**config.mk**
```make
export PLATFORM = ihp-sg13g2
export DESIGN_NAME = hazard_ctrl
export DESIGN_NICKNAME = d
export VERILOG_FILES = /design/src/rtl/pipe_ctrl_pkg.sv /design/src/rtl/load_use_detect.sv /design/src/rtl/hazard_ctrl.sv
export SDC_FILE = /design/constraint.sdc
export NUM_CORES = 1
export LEC_CHECK = 0
export BUFFER_PORTS_ARGS = -buffer_cell sg13g2_buf_2
export CAP_MARGIN = 20
export CORE_MARGIN = 24
export CORE_UTILIZATION = 45
export CTS_CLUSTER_SIZE = 4
export DETAILED_ROUTE_END_ITERATION = 8
export GPL_TIMING_DRIVEN = 0
export PLACE_DENSITY = 0.72
export SLEW_MARGIN = 20
export SYNTH_ARGS = -nofsm -noshare
export SYNTH_HDL_FRONTEND = slang
export SYNTH_SLANG_ARGS = --single-unit
export TNS_END_PERCENT = 5
```
**constraint.sdc**
```tcl
create_clock -name clk -period 1.8 [get_ports clk]
set_clock_uncertainty 0.1 [all_clocks]
set_input_delay 0.27 -clock clk [delete_from_list [all_inputs] [get_ports clk]]
set_output_delay 0.27 -clock clk [all_outputs]
set_load 0.02 [all_outputs]
```
**src/rtl/pipe_ctrl_pkg.sv**
```systemverilog
// Shared types and constants for the pipeline control blocks.
package pipe_ctrl_pkg;

  typedef enum logic [1:0] {
    RUN      = 2'd0,
    MEM_WAIT = 2'd1,
    ABORT    = 2'd2
  } state_e;

  localparam logic [4:0] REG_ZERO = 5'd0;

endpackage

```
**src/rtl/load_use_detect.sv**
```systemverilog
// Combinational load-use compare of decode sources against the load destination in execute.
module load_use_detect
  import pipe_ctrl_pkg::*;
(
  input  logic [4:0] i_id_rs,
  input  logic [4:0] i_id_rt,
  input  logic       i_id_uses_rs,
  input  logic       i_id_uses_rt,
  input  logic       i_ex_memread,
  input  logic [4:0] i_ex_writereg,
  output logic       o_hazard
);

  logic w_rs_hit;
  logic w_rt_hit;

  assign w_rs_hit = i_id_uses_rs && (i_id_rs == i_ex_writereg);
  assign w_rt_hit = i_id_uses_rt && (i_id_rt == i_ex_writereg);

  // Writes to r0 are discarded, so a load into r0 never creates a dependency.
  assign o_hazard = i_ex_memread && (i_ex_writereg != REG_ZERO) && (w_rs_hit || w_rt_hit);

endmodule

```
**src/rtl/hazard_ctrl.sv**
```systemverilog
// Hazard and stall sequencer: load-use stalls, branch flushes, memory freeze with timeout abort.
module hazard_ctrl
  import pipe_ctrl_pkg::*;
#(
  parameter int unsigned TIMEOUT     = 16,
  parameter int unsigned STALL_CNT_W = 16
) (
  input  logic                   clk,
  input  logic                   reset,
  input  logic [4:0]             i_id_rs,
  input  logic [4:0]             i_id_rt,
  input  logic                   i_id_uses_rs,
  input  logic                   i_id_uses_rt,
  input  logic                   i_ex_memread,
  input  logic [4:0]             i_ex_writereg,
  input  logic                   i_ex_branch_taken,
  input  logic                   i_dmem_req_m,
  input  logic                   i_dmem_ready,
  output logic                   o_stall_f,
  output logic                   o_stall_d,
  output logic                   o_stall_e,
  output logic                   o_stall_m,
  output logic                   o_clr_d,
  output logic                   o_clr_e,
  output logic                   o_clr_m,
  output logic                   o_clr_w,
  output logic                   o_mem_err,
  output logic [STALL_CNT_W-1:0] o_stall_cycles
);

  localparam int unsigned WCNT_W = (TIMEOUT > 2) ? $clog2(TIMEOUT) : 1;
  localparam logic [WCNT_W-1:0] WCNT_LAST = WCNT_W'(TIMEOUT - 1);

  state_e                 r_state;
  state_e                 w_state_next;
  logic [WCNT_W-1:0]      r_wait_cnt;
  logic [WCNT_W-1:0]      w_wait_cnt_next;
  logic [STALL_CNT_W-1:0] r_stall_cycles;
  logic                   w_freeze;
  logic                   w_load_use;

  load_use_detect u_load_use_detect (
    .i_id_rs       (i_id_rs),
    .i_id_rt       (i_id_rt),
    .i_id_uses_rs  (i_id_uses_rs),
    .i_id_uses_rt  (i_id_uses_rt),
    .i_ex_memread  (i_ex_memread),
    .i_ex_writereg (i_ex_writereg),
    .o_hazard      (w_load_use)
  );

  assign w_freeze = ((r_state == RUN) && i_dmem_req_m && !i_dmem_ready) ||
                    ((r_state == MEM_WAIT) && !i_dmem_ready);

  always_ff @(posedge clk or posedge reset) begin
    if (reset) begin
      r_state    <= RUN;
      r_wait_cnt <= '0;
    end else begin
      r_state    <= w_state_next;
      r_wait_cnt <= w_wait_cnt_next;
    end
  end

  always_comb begin
    w_state_next    = r_state;
    w_wait_cnt_next = r_wait_cnt;
    unique case (r_state)
      RUN: begin
        if (w_freeze) begin
          w_state_next    = MEM_WAIT;
          w_wait_cnt_next = WCNT_W'(1);
        end
      end
      MEM_WAIT: begin
        // Ready is checked first so a completion on the last allowed cycle never aborts.
        if (i_dmem_ready) begin
          w_state_next    = RUN;
          w_wait_cnt_next = '0;
        end else if (r_wait_cnt == WCNT_LAST) begin
          w_state_next    = ABORT;
          w_wait_cnt_next = '0;
        end else begin
          w_wait_cnt_next = r_wait_cnt + WCNT_W'(1);
        end
      end
      ABORT: begin
        w_state_next    = RUN;
        w_wait_cnt_next = '0;
      end
      default: begin
        w_state_next    = RUN;
        w_wait_cnt_next = '0;
      end
    endcase
  end

  always_comb begin
    o_stall_f = 1'b0;
    o_stall_d = 1'b0;
    o_stall_e = 1'b0;
    o_stall_m = 1'b0;
    o_clr_d   = 1'b0;
    o_clr_e   = 1'b0;
    o_clr_m   = 1'b0;
    o_clr_w   = 1'b0;
    o_mem_err = 1'b0;
    if (!reset) begin
      if (r_state == ABORT) begin
        o_stall_f = 1'b1;
        o_clr_d   = 1'b1;
        o_clr_e   = 1'b1;
        o_clr_m   = 1'b1;
        o_clr_w   = 1'b1;
        o_mem_err = 1'b1;
      end else if (w_freeze) begin
        // MEM/WB has no enable; clearing it stops the frozen load writing back twice.
        o_stall_f = 1'b1;
        o_stall_d = 1'b1;
        o_stall_e = 1'b1;
        o_stall_m = 1'b1;
        o_clr_w   = 1'b1;
      end else if (i_ex_branch_taken) begin
        o_clr_d = 1'b1;
        o_clr_e = 1'b1;
      end else if (w_load_use) begin
        o_stall_f = 1'b1;
        o_stall_d = 1'b1;
        o_clr_e   = 1'b1;
      end
    end
  end

  always_ff @(posedge clk or posedge reset) begin
    if (reset) begin
      r_stall_cycles <= '0;
    end else if (o_stall_f && (r_stall_cycles != '1)) begin
      r_stall_cycles <= r_stall_cycles + STALL_CNT_W'(1);
    end
  end

  assign o_stall_cycles = r_stall_cycles;

endmodule

```
==> Word-level counts from Yosys, hierarchy flattened <==
Cells that the tools add are included.
{ "totals": {"regBits": 22, "input_bits": 23, "out_inout_bits": 25} }
{ "classes": {"addsub": 2, "n_reduce_logical": 14, "n_eq_ne": 8, "n_mux": 30} }
{ "op_table": {"columns": ["cell", "n"], "rows": [
  ["1-bit 2-to-1 mux", 22],
  ["16-bit by 1-bit adder with 16-bit output (second input constant)", 1],
  ["16-bit != test (second input constant)", 1],
  ["4-bit 2-to-1 mux", 3],
  ["5-bit equality test", 2],
  ["1-bit logical AND", 8],
  ["4-bit one-hot mux with 2 select lines", 1],
  ["2-bit 2-to-1 mux", 3],
  ["5-bit nonzero test", 1],
  ["4-bit by 1-bit adder with 4-bit output (second input constant)", 1],
  ["4-bit equality test (second input constant)", 1],
  ["2-bit one-hot mux with 2 select lines", 1],
  ["3-bit by 2-bit != test with 1-bit output (second input constant)", 1],
  ["2-bit by 1-bit equality test with 1-bit output (second input constant)", 1],
  ["2-bit equality test (second input constant)", 1],
  ["2-bit logical NOT", 1],
  ["1-bit logical OR", 2],
  ["2-bit != test (second input constant)", 1],
  ["2-bit AND reduction", 1],
  ["1-bit logical NOT", 1]
]} }

==> Depth between registers and ports, before layout <==
Gate-level depths: netlist (run 1).
{ "depth": {"word_depth": 10, "mapped_depth": 8, "ltp_nobuf": 6} }

==> Hierarchy <==
A second synthesis (run 1) with hierarchy kept.
{ "hier_totals": {"hier_cells": 130, "area_unflattened_um2": 2242.6} }
{ "modules_own_cells": {"columns": ["module", "area_per_inst_um2", "cells_each", "seq_area_each_um2", "instances"], "rows": [
  ["hazard_ctrl", 2001.2, 113, 1077.8, 1],
  ["load_use_detect", 241.3, 17, 0.0, 1]
]} }

==> Worst setup path before layout (run 1) <==
OpenSTA, ideal clock, no wires.
{ "synth_timing": {"path_type": "input port to flip-flop", "start": "in i_ex_writereg[0]", "end": "reg r_stall_cycles[12] (netlist: o_stall_cycles[12])", "setup_slack_ps": 454, "setup_ps": 130, "required_ps": 1570, "arrival_ps": 1116, "n_path_buf": 2, "path_stages": 8, "path_cell_list": "xor2_1 nor4_2 a22oi_1 o21ai_1 buf_8 buf_16 nand4_1 a22oi_1"} }
{ "synth_via": {"elab_chain_len": 10, "elab_cells_between_ends": 14, "classes_between": "2 x eq/ne; 5 x mux; 7 x reduce/logical"} }
{ "synth_rtl": {"columns": ["element", "line_no", "source"], "rows": [
  ["from (decl)", "hazard_ctrl.sv:15", "input logic [4:0] i_ex_writereg,"],
  ["5-bit equality test, on equally long branches", "load_use_detect.sv:17, load_use_detect.sv:18", null],
  ["1-bit logical AND, on equally long branches", "load_use_detect.sv:17, load_use_detect.sv:18", null],
  ["1-bit logical OR", "load_use_detect.sv:21", "assign o_hazard = i_ex_memread && (i_ex_writereg != REG_ZERO) && (w_rs_hit || w_rt_hit);"],
  ["1-bit logical AND (*)", "load_use_detect.sv:21", null],
  ["1-bit 2-to-1 mux (*)", "hazard_ctrl.sv:126", "end else if (w_load_use) begin"],
  ["1-bit 2-to-1 mux (*)", "hazard_ctrl.sv:123", "end else if (i_ex_branch_taken) begin"],
  ["1-bit 2-to-1 mux (*)", "hazard_ctrl.sv:116", "end else if (w_freeze) begin"],
  ["1-bit 2-to-1 mux (*)", "hazard_ctrl.sv:109", "if (r_state == ABORT) begin"],
  ["1-bit 2-to-1 mux (*)", "hazard_ctrl.sv:108", "if (!reset) begin"],
  ["named net o_stall_f", "hazard_ctrl.sv:19", "output logic o_stall_f,"],
  ["1-bit logical AND (*)", "hazard_ctrl.sv:137", "end else if (o_stall_f && (r_stall_cycles != '1)) begin"],
  ["to (signal assigned)", "hazard_ctrl.sv:138", "r_stall_cycles <= r_stall_cycles + STALL_CNT_W'(1);"],
  ["to (decl)", "hazard_ctrl.sv:38", "logic [STALL_CNT_W-1:0] r_stall_cycles;"]
]} }
Mark *: on every way through the listed nets, which the timed path passes. The rest lies on a longest branch.
A chain may end at the register's enable or synchronous reset.

==> Worst setup path in the final report (run 1) <==
{ "layout_timing": {"start": "in i_ex_writereg[2]", "end": "out o_stall_f"} }
{ "layout_via": {"elab_chain_len": 9, "elab_cells_between_ends": 13, "classes_between": "2 x eq/ne; 5 x mux; 6 x reduce/logical"} }
{ "layout_rtl": {"columns": ["element", "line_no"], "rows": [
  ["5-bit equality test, on equally long branches", "load_use_detect.sv:17, load_use_detect.sv:18"],
  ["1-bit logical AND, on equally long branches", "load_use_detect.sv:17, load_use_detect.sv:18"],
  ["1-bit logical OR", "load_use_detect.sv:21"],
  ["1-bit logical AND (*)", "load_use_detect.sv:21"],
  ["1-bit 2-to-1 mux (*)", "hazard_ctrl.sv:126"],
  ["1-bit 2-to-1 mux (*)", "hazard_ctrl.sv:123"],
  ["1-bit 2-to-1 mux (*)", "hazard_ctrl.sv:116"],
  ["1-bit 2-to-1 mux (*)", "hazard_ctrl.sv:109"],
  ["1-bit 2-to-1 mux (*)", "hazard_ctrl.sv:108"],
  ["to (decl)", "hazard_ctrl.sv:19"]
]} }
Every way passes the cells marked *; elsewhere a longest branch is shown, timed or not.

==> results of run 1 <==
## placed cells by master, fill, tap and decap left out, types with 2 or more instances in the layout
master / netlist / routed
sg13g2_buf_2: 0 / 46
sg13g2_dfrbpq_1: 22 / 21
sg13g2_xnor2_1: 14 / 14
sg13g2_nor2_1: 13 / 13
sg13g2_xor2_1: 10 / 10
sg13g2_inv_1: 8 / 10
sg13g2_nand3_1: 9 / 9
sg13g2_buf_1: 2 / 9
sg13g2_nand4_1: 7 / 7
sg13g2_a21oi_1: 7 / 7
sg13g2_nand2_1: 6 / 6
sg13g2_buf_4: 0 / 6
sg13g2_a22oi_1: 5 / 5
sg13g2_and2_1: 4 / 4
sg13g2_nor2b_1: 3 / 3
sg13g2_nand2b_1: 3 / 3
sg13g2_a21o_1: 3 / 3
sg13g2_buf_8: 1 / 3
sg13g2_and3_2: 3 / 3
sg13g2_nand3b_1: 3 / 3
sg13g2_nor4_2: 2 / 2
sg13g2_o21ai_1: 2 / 2
sg13g2_and3_1: 2 / 2
## registers in the layout (all words and copies together) (netlist names)
signal          count
o_stall_cycles     16
r_state             2
r_wait_cnt          4
## stage by stage
| step | hold slack (ns) | instance area (sq um) | setup slack [ns] |
|---|---|---|---|
| 4_1_cts | 0.2049 | 2938 | 0.004069 |
| 3_3_place_gp | 0.1799 | 2772 | 0.2572 |
| 3_5_place_dp | 0.1929 | 2823 | -0.2223 |
| 2_1_floorplan | 0.1777 | 2346 | 0.4542 |
| 5_1_grt | 0.2287 | 2961 | 0.02001 |
| 6_report | 0.1987 | 2961 | 0.1038 |
## final cells by class
type | count | area, sq um | area share [%]
Sequential cell | 22 | 1080 | 36.46
Buffer | 4 | 83.46 | 2.819
Clock buffer | 5 | 72.58 | 2.451
Inverter | 8 | 43.55 | 1.471
Multi-Input combinational cell | 102 | 1141 | 38.54
Timing Repair Buffer | 56 | 529.8 | 17.89
Clock inverter | 2 | 10.89 | 0.3676
## where the power goes
part	internal, mW	total, mW	switching, mW
logic	0.104	0.209	0.105
clock network	0.106	0.208	0.102
registers	0.739	0.784	0.0450
## worst max-delay path by stage
stage,cells after the start,startpoint,end
finish,10,i_ex_writereg[2],o_stall_f
global route,10,i_ex_writereg[2],o_stall_f
CTS,10,i_ex_writereg[0],o_stall_f
detailed placement,10,i_ex_writereg[0],o_stall_f
global placement,8,i_ex_writereg[0],o_stall_f
floorplan,8,i_ex_writereg[0],o_stall_cycles[12]
## layer usage
metal	up-vias	global-route usage, %
Metal5	-	0
Metal2	509	11.22
Metal3	8	8.983
Metal4	0	0
Metal1	611	-
## logic make-up (layout without fill, tap and decap cells)
logic type	after synthesis	after routing	synth area share [%]
simple gates	60	60	25.60
xor+xnor	24	24	14.85
flops	22	22	45.94
compound gates	17	17	7.417
buf+inv	12	75	5.414
mux	1	1	0.7735
## what timing repair did
item	CTS	global route
endpoints found under the setup margin	6	1
pin swaps	2	3
setup buffers	1	1
gates resized for setup	4	3
## tightest hold or removal path, delay by kind of cell (launching register included)
kind	cells	cell delay [ns]
AO/OA/AOI/OAI	1	0.05
buffers and inverters	1	0.03
flip-flops	1	0.19
==> results, run 1 <==
- Together, buffers and inverters on the worst path number 6.
- Setup repair after global routing left no endpoint under its margin.
- After filler insertion, the fill cell instance count of the layout stands at 267.
- The time the worst path needs with I/O delays and setup is 1.696 ns.
- The top cell type by area accounts for 45.94% of the synthesized area.
- The remaining global-route overflow is 0.
- Synthesis inferred 22 register bits.
- The synthesized area divided by synthesized cell count is 17.25 sq um.
- Of all cell types, the one taking the most synthesized area is sg13g2_dfrbpq_1.
- In this run the core area contains 18 standard-cell rows.
- The start of the worst register-to-register path is o_stall_cycles[1].
- The number of failing hold endpoints at the final stage came to 0.
- The min-delay analysis places its worst path in the category reg2reg.
- The run finished with clean final reports.
- Sorting the synthesized cells by area gives the leading types as sg13g2_dfrbpq_1 46%, sg13g2_xnor2_1 8.7%, sg13g2_xor2_1 6.2%.
- The cell area that synthesis handed to floorplanning was 2346 sq um.
- The commonest cells after synthesis are 22 x sg13g2_dfrbpq_1, 14 x sg13g2_xnor2_1, 13 x sg13g2_nor2_1.
- The maximum operating frequency is 0.5895 GHz.
- The width of the chip is 120.2 microns.
- The initial core utilization is 47.89%.
- At the worst endpoint, the required time is 1.43 ns.
- The depth of the worst register-to-register path is 7.
- The register clock-pin slew on the reported worst setup and hold paths is 0.04 ns.
- In this design, the stage delay of the slowest critical-path cell is 0.15 ns.
- STA classifies the critical path endpoint as an output pin.
- The placeable core area is 4899 sq um.
- The overall power consumption is 1.201 mW.
- For this run, the number of Yosys warnings is 1.
- The global-route wire length before repair is 7797 microns.
- The worst flop-to-flop path endpoint is o_stall_cycles[3].
- After layout, the worst path uses 94.24% of the clock period.
- The clock sink total is 22.
- The leakage power is 138.9 nW.
- At the pin with the least slew margin, the transition time is 0.2372 ns.
- Dividing the detail-routed wire length by the instance count gives 25.13 microns.
- The reg-to-reg setup timing slack is 0.33 ns.
- Synthesis produced a netlist with a net count of 159.
- Entering global routing, the biggest net connects 9 pins.
- The post-detailed-routing wire length is 5000 microns.
- The final non-filler cell total is 199.
- The count of distinct cell types in the synthesized netlist is 28.
- The worst hold path terminates at o_stall_cycles[9].
- For this run, the post-layout net count is 222.
- The leading cell type by number of instances after synthesis is sg13g2_dfrbpq_1.
- After detailed routing, the wire length on Metal2 is 2448 microns.
- The portion of the post-synthesis area used by sequential elements is 45.94%.
- The maximum ir drop on the vdd rail is 2.426 mV.
- The detailed-route vias per instance is 5.668.
- The cell occurring most often along the worst timing path is sg13g2_buf_8.
- The count of input and output buffers is 47.
- The endpoint arrival time on the critical path is 1.33 ns.
- Of the cells placed in the final design, the portion with a size suffix greater than 1 is 32.16%.
- The count of final max-slew check failures is 0.
- The number of clock buffers added by TritonCTS is 5.
- For this design the ratio of total power to cell area is 405.6 nW/um^2.
- After detailed routing, no signal wire sits above Metal4.
- The slowest stage of the critical path belongs to the cell sg13g2_nor4_2.
- The count of nets left with antenna violations once routing finished came out at 0.
- The category of the most critical setup path is in2out.
- The number of max-fanout violations in the final report is 0.
- In this run the tightest slew margin relative to its limit is 90.54%.
- The post-route DRC violation count is 0.
- The detailed-routing iteration count for the pre-antenna-repair pass is 4.
- Global routing consumed, over all layers together, 5.003% of the routing resources.
- The count of hold buffers inserted by post-cts repair is 0.
- The worst hold path stage count is 2.
- At the end of routability-driven placement, the weighted congestion stood at 0.5891.
- The nature of the critical path startpoint is a primary input.
- Counting tap cells, the placed design contains a total of 190 instances.
- The number of antenna violations at the first check in global routing is 0.
- The count of endpoints failing setup in the final report is 0.
- The number of max-cap violations is 0.
- The most instantiated flip-flop cell in the synthesis netlist is sg13g2_dfrbpq_1.
- The kind of cell with the highest combined delay along the critical path is buffers and inverters.
- The launch instance of the worst min-delay path is o_stall_cycles[9].
- Measured on the finished design, the core utilization comes to 60.44%.
- The number of global-route vias before repair is 1232.
- The area overhead of the layout relative to synthesis is 26.22%.
- At the later pin of the worst-skew pair, clock insertion delay measures 0.19 ns.
- The die covers 14450 sq um.
- The first routing iteration left 83 violations.
- Summing over every cut layer, the via total after detailed routing is 1128.
- The clock tree from TritonCTS is done.
- In the detailed route, the total length drawn on Metal4 is 60 microns.
- The number of H-tree levels is 2.
- The number of buffers between clock root and the deepest sink is 2.
- Walking the worst path, the cells encountered are buf_2, xor2_1, nor4_2, a22oi_1, o21ai_1, buf_8, buf_8, buf_16, buf_4, buf_8.
- Summed over all failing endpoints, the final setup total negative slack is 0 ns.
- The maximum fanout encountered on the critical timing path is 8.
- The die is 120.2 microns tall.
- In this run the count of I/O pins placed on the die edge is 48.
- CTS placed an instance of sg13g2_buf_4 at the clock tree root.
- Across the placement rows, the number of tap cells is 0.
- The placed wire-length estimate after detailed placement is 4045 microns.
- The final antenna diode count is 0.
- The Metal3 routed wirelength is 2490 microns.
- The synthesized netlist cell count is 136.
No activity file was read; power rests on OpenSTA's default activity.
==> run 2: changes to the inputs <==
CORE_UTILIZATION = 51   (was 45)
PLACE_DENSITY = 0.81   (was 0.72)
==> results, run 2 (synthesized netlist as in run 1, its figures left out) <==
- The remaining global-route overflow came to 0 (unchanged).
- The run finished with clean final reports.
- The placeable core area was 4349 sq um (-11%).
- The flip-flop count of the largest register after layout is 16 (unchanged).
- The overall via count from detail_route is 1178 (+4.4%).
- TritonCTS built the clock tree.
- The overall power consumption came to 1.149 mW (-4.3%).
- The top-level port count is 48 (unchanged).
- The number of rows created at floorplan is 17 (-1).
- The timing startpoint of the critical path is i_ex_writereg[2].
- The number of antenna violations at the first check in global routing was 0 (unchanged).
- The number of global-route vias before repair came to 1224 (-0.65%).
- Following the worst setup path forward leads to its endpoint at o_stall_f.
- The register clock-pin slew on the reported worst setup and hold paths is 0.06 ns (+0.02 ns).
- The path class of the tightest hold or removal check is reg2reg.
- The detailed-routing iteration count for the pre-antenna-repair pass is 4 (unchanged).
- In this run the clock root is driven by a sg13g2_buf_2.
- The kind of capture point of the worst setup path is an output pin.
- The leakage power came to 107.0 nW (-23%).
- The post-detailed-routing wire length is 5084 microns (+1.7%).
- The reg-to-reg setup timing slack is 0.32 ns (about the same).
- Setup repair after global routing left no endpoint under its margin.
- The initial core utilization is 53.94% (+6.1 points).
- The clock sink total is 22 (unchanged).
- The count of final max-slew check failures is 0 (unchanged).
- The count of endpoints failing setup in the final report is 0 (unchanged).
- The actual slew at the worst max-slew pin is 0.2369 ns (-0.0003228 ns).
- The routed wire length per instance is 25.42 microns (+1.2%).
- The weighted congestion at the end of routability-driven global placement came to 0.5783 (-1.8%).
- The nature of the critical path startpoint is a primary input.
- The number of H-tree levels is 2 (unchanged).
- The sum of negative setup slack was 0 ns (unchanged).
- The required time at the endpoint of the critical path is 1.43 ns (about the same).
- The post-route DRC violation count was 0 (unchanged).
- The share of the clock period used by the worst path after layout is 95.47% (+1.2 points).
- In this run the critical register-to-register path is launched from r_state[0].
- The worst max-slew margin expressed relative to the limit is 90.55% (about the same).
- The largest net degree at the start of global routing is 9 (unchanged).
- The worst flop-to-flop path endpoint is o_stall_cycles[12].
- The global-route wire length before repair is 7963 microns (+2.1%).
- The count of routing violations after the opening detailed-route iteration is 57 (-31%).
- The maximum fanout encountered on the critical timing path is 8 (unchanged).
- The final antenna diode count is 0 (unchanged).
- The overall die height is 115.8 microns (-3.6%).
- The number of buffers between clock root and the deepest sink came to 2 (unchanged).
- The area enclosed by the die boundary is 13420 sq um (-7.2%).
- The post-layout net count was 223 (+0.45%).
- The CTS buffer count is 5 (unchanged).
- The endpoint arrival time on the critical path is 1.35 ns (+0.02 ns).
- The number of nets with antenna violations after routing is 0 (unchanged).
- The count of input and output buffers is 47 (unchanged).
- The detailed-route vias per instance is 5.890 (+3.9%).
- The category of the most critical setup path is in2out.
- The number of tap cells added at floorplan came to 0 (unchanged).
- The number of failing hold endpoints at the final stage is 0 (unchanged).
- The aggregate global-route resource usage came to 5.336% (+0.33 points).
- The width of the chip is 115.8 microns (-3.6%).
- The placed wire-length estimate after detailed placement came to 4108 microns (+1.6%).
- Leaving out fill and tap cells, the most frequent cells in the layout are 51 x sg13g2_buf_2, 21 x sg13g2_dfrbpq_1, 14 x sg13g2_xnor2_1.
- The maximum ir drop on the vdd rail is 4.386 mV (+81%).
- The fraction of final layout cells with drive strength greater than 1 is 32.00% (-0.16 points).
- The power density normalized to cell area is 390.6 nW/um^2 (-3.7%).
- The number of max-cap violations came to 0 (unchanged).
- Relative to the synthesized area, the layout overhead comes to 25.37%.
- The number of max-fanout violations in the final report is 0 (unchanged).
- The time the worst path needs with I/O delays and setup is 1.718 ns (+0.02215 ns).
- The most common cell after layout, fill and taps aside is sg13g2_buf_2.
- The count of fill cells added during filler insertion is 213 (-20%).
- The count of hold buffers inserted by post-cts repair is 0 (unchanged).
- The maximum operating frequency is 0.5819 GHz (-1.3%).
- The worst-skew pair later-pin latency is 0.21 ns (+0.02 ns).
- The depth of the worst register-to-register path was 10 (+3).
[run 2: metal layers]
layer,global-route usage (%),share of wire (%),routed length (microns),up-vias
Metal5,0,0,0,-
Metal4,0,1.4,70,0
Metal3,8.953,47,2411,18
Metal2,12.82,51,2603,550
Metal1,-,-,-,610
[run 2: critical path, cell delays in order]
cell	delay, ns
sg13g2_buf_2	0.08
sg13g2_xor2_1	0.11
sg13g2_nor4_2	0.16
sg13g2_a22oi_1	0.11
sg13g2_o21ai_1	0.16
sg13g2_buf_8	0.11
sg13g2_buf_8	0.08
sg13g2_buf_16	0.07
sg13g2_buf_4	0.11
sg13g2_buf_8	0.08
[run 2: cell type report]
class	count	area, sq um	share of cell area, %
plain buffers	4	83.46	2.838
flip-flops and latches	22	1080	36.71
inverters	8	43.55	1.481
repair buffers	57	537.1	18.26
clock inverters	2	10.89	0.3701
clock buffers	5	45.36	1.542
multi-input cells	102	1141	38.80
[run 2: worst min-delay path by stage]
stage | from | to | cells after the start | slack, ns
after global placement | o_stall_cycles[5] | o_stall_cycles[5] | 1 | 0.18
after floorplan | r_state[1] | r_wait_cnt[0] | 1 | 0.18
final | o_stall_cycles[5] | o_stall_cycles[5] | 1 | 0.21
after global routing | i_dmem_ready | r_state[1] | 3 | 0.21
after CTS | i_dmem_ready | r_state[1] | 3 | 0.20
after detailed placement | o_stall_cycles[5] | o_stall_cycles[5] | 1 | 0.19
[run 2: power breakdown]
group	total (mW)	internal, mW	switching [mW]
logic	0.211	0.104	0.107
clock network	0.161	0.0588	0.102
registers	0.777	0.735	0.0425
[run 2: per-stage QoR]
step	setup WS, ns	area (sq um)	instances	utilization (%)	hold slack (ns)
2_1_floorplan	0.4542	2346	136	-	0.1777
3_3_place_gp	0.2611	2772	183	63.75	0.1818
3_5_place_dp	-0.2098	2823	190	64.91	0.1864
4_1_cts	0.008066	2919	199	67.13	0.1970
5_1_grt	0.008565	2941	200	67.63	0.2087
6_report	0.08162	2941	200	67.63	0.2057
[run 2: repair_timing]
item                       4_1_cts  5_1_grt
setup endpoints to repair        6        1
gates cloned                     0        0
setup buffers                    2        1
pin swaps                        3        3
gates resized for setup          5        2
==> run 3: changes to the inputs <==
CELL_PAD_IN_SITES_DETAIL_PLACEMENT = 1   (was default)
CELL_PAD_IN_SITES_GLOBAL_PLACEMENT = 1   (was default)
CORE_UTILIZATION = 40   (was 51)
PLACE_DENSITY = default   (was 0.81)
PLACE_DENSITY_LB_ADDON = 0.1   (was default)
==> results, run 3 (synthesized netlist as in run 1, its figures left out) <==
- The switching share of power came to 21.41% (-0.45 points).
- The number of max-fanout violations in the final report is 0 (unchanged).
- The standard cell area after detailed placement was 2823 sq um (unchanged).
- The post-route DRC violation count was 0 (unchanged).
- The required time at the endpoint of the critical path is 1.43 ns (about the same).
- The endpoint arrival time on the critical path is 1.31 ns (-0.04 ns).
- The count of final max-slew check failures was 0 (unchanged).
- The flip-flop count of the largest register after layout came to 16 (unchanged).
- The leakage power came to 156.1 nW (+46%).
- The post-layout net count was 221 (-0.90%).
- The part of the total power dissipated in sequential elements was 65.0% (-2.7 points).
- The clock tree from TritonCTS is done.
- The count of endpoints failing setup in the final report is 0 (unchanged).
- The remaining global-route overflow is 0 (unchanged).
- The depth of the worst register-to-register path came to 10 (unchanged).
- The area enclosed by the die boundary is 15520 sq um (+16%).
- The number of global-route vias before repair is 1271 (+3.8%).
- The part of the total power dissipated in the clock network is 18.1% (+4.1 points).
- The maximum operating frequency is 0.5945 GHz (+2.2%).
- The clock sink total is 22 (unchanged).
- The combinational share of power came to 16.9% (-1.4 points).
- The number of tap cells added at floorplan came to 0 (unchanged).
- The flow ran to the end, and the final reports show no timing, DRC or antenna violations.
- The number of failing hold endpoints at the final stage is 0 (unchanged).
- The overall via count from detail_route was 1141 (-3.1%).
- The width of the chip is 124.6 microns (+7.6%).
- The largest net degree at the start of global routing is 9 (unchanged).
- The switching power total came to 0.2573 mW (+2.5%).
- The internal power contribution was 0.9441 mW (+5.2%).
- The top-level port count is 48 (unchanged).
- The placeable core area is 5481 sq um (+26%).
- The CTS buffer count is 5 (unchanged).
- The initial core utilization came to 42.80% (-11 points).
- Setup repair after global routing left no endpoint under its margin.
- The library cells used most frequently in the layout, excluding fill and tap cells, are 49 x sg13g2_buf_2, 21 x sg13g2_dfrbpq_1, 14 x sg13g2_xnor2_1.
- The number of max-cap violations is 0 (unchanged).
- The routed wire length per instance is 27.54 microns (+8.3%).
- The number of nets with antenna violations after routing is 0 (unchanged).
- The aggregate global-route resource usage is 4.988% (-0.35 points).
- The weighted congestion at the end of routability-driven global placement came to 0.5378 (-7.0%).
- The count of fill cells added during filler insertion is 403 (+89%).
- The number of rows created at floorplan is 19 (+2).
- The overall die height was 124.6 microns (+7.6%).
- The utilization of the core after routing is 53.26% (-14 points).
- The path type of the worst min-delay path is reg2reg.
- The detailed-route vias per instance is 5.763 (-2.2%).
- The register clock-pin slew on the reported worst setup and hold paths was 0.04 ns (-0.02 ns).
- The detailed-routing iteration count for the pre-antenna-repair pass came to 4 (unchanged).
- The maximum ir drop on the vdd rail is 1.890 mV (-57%).
- The time the worst path needs with I/O delays and setup came to 1.682 ns (-0.03621 ns).
- The post-detailed-routing wire length is 5452 microns (+7.2%).
- The share of the clock period used by the worst path after layout is 93.45% (-2.0 points).
- The most common cell after layout, fill and taps aside is sg13g2_buf_2.
- The power density normalized to cell area is 411.6 nW/um^2 (+5.4%).
- The count of routing violations after the opening detailed-route iteration is 29 (-49%).
- The number of antenna violations at the first check in global routing is 0 (unchanged).
- The worst hold path stage count is 1 (unchanged).
- The maximum fanout encountered on the critical timing path came to 8 (unchanged).
- In this run the clock root is driven by a sg13g2_buf_4.
- The global-route wire length before repair is 8496 microns (+6.7%).
- The placed wire-length estimate after detailed placement is 4567 microns (+11%).
- The final design area excluding fillers is 2919 sq um (-0.74%).
- The number of H-tree levels came to 2 (unchanged).
- The count of input and output buffers was 47 (unchanged).
- The nature of the critical path startpoint is a primary input.
- The final antenna diode count was 0 (unchanged).
- The fraction of final layout cells with drive strength greater than 1 is 32.32% (+0.32 points).
- The number of buffers between clock root and the deepest sink is 2 (unchanged).
- The worst max-slew margin expressed relative to the limit is 90.78% (+0.23 points).
- The actual slew at the worst max-slew pin is 0.2312 ns (-0.005723 ns).
- STA classifies the critical path endpoint as an output pin.
- The category of the most critical setup path is in2out.
- The worst-skew pair later-pin latency is 0.19 ns (-0.02 ns).
- From synthesis to final layout, the design area changed by 24.44%.
[run 3: cell type report]
| cell class | instances | area, sq um | share of cell area (%) |
|---|---|---|---|
| buffer | 4 | 83.46 | 2.859 |
| clock buffer | 5 | 72.58 | 2.486 |
| clock inverter | 2 | 10.89 | 0.3729 |
| inverter | 8 | 43.55 | 1.492 |
| multi-input combinational | 102 | 1141 | 39.09 |
| sequential | 22 | 1080 | 36.98 |
| timing repair buffer | 55 | 488.1 | 16.72 |
[run 3: worst paths after layout]
| path | from | to | slack, ns |
|---|---|---|---|
| worst max register to register | r_state[1] | o_stall_cycles[12] | 0.20 |
| max in group asynchronous | reset | o_stall_cycles[3] | 0.93 |
| worst max-delay path | i_ex_writereg[1] | o_stall_f | 0.12 |
| worst min register to register | o_stall_cycles[3] | o_stall_cycles[3] | 0.19 |
| worst min-delay path | o_stall_cycles[3] | o_stall_cycles[3] | 0.19 |
| min in group asynchronous | reset | o_stall_cycles[9] | 0.37 |
[run 3: stage by stage]
step	hold slack [ns]	setup WS, ns	std cells	setup TNS, ns	total power [mW]
after floorplan	0.1777	0.4542	136	0	0.8997
after global placement	0.1807	0.2537	183	0	0.9843
after detailed placement	0.1907	-0.1867	190	-0.9650	0.9981
after CTS	0.1973	0.07350	198	0	1.214
after global routing	0.2084	0.02368	198	0	1.257
final	0.1947	0.1178	198	0	1.202
[run 3: routing by layer]
layer | wire, microns | global-route usage [%]
Metal3 | 2601 | 8.523
Metal2 | 2812 | 11.77
Metal4 | 37 | 0
Metal5 | 0 | 0
[run 3: timing repair]
action	in CTS	in global routing
endpoints found under the setup margin	8	5
hold buffers	0	0
hold endpoints to repair	0	0
setup buffers	1	0
resized for setup	1	2
pin swaps	1	0
[run 3: worst max-delay path, cell delays in order]
cell            delay [ns]
sg13g2_buf_2          0.08
sg13g2_xor2_1         0.11
sg13g2_nor4_2         0.14
sg13g2_a22oi_1        0.12
sg13g2_o21ai_1        0.15
sg13g2_buf_8          0.11
sg13g2_buf_2          0.14
sg13g2_buf_16         0.10
sg13g2_buf_2          0.09
[run 3: power by group through the flow]
stage	clock network, mW	logic [mW]	registers [mW]
2_1_floorplan	0	0.0907	0.809
3_3_place_gp	0	0.198	0.786
3_5_place_dp	0	0.208	0.790
4_1_cts	0.223	0.209	0.782
5_1_grt	0.246	0.223	0.788
6_report	0.217	0.203	0.781
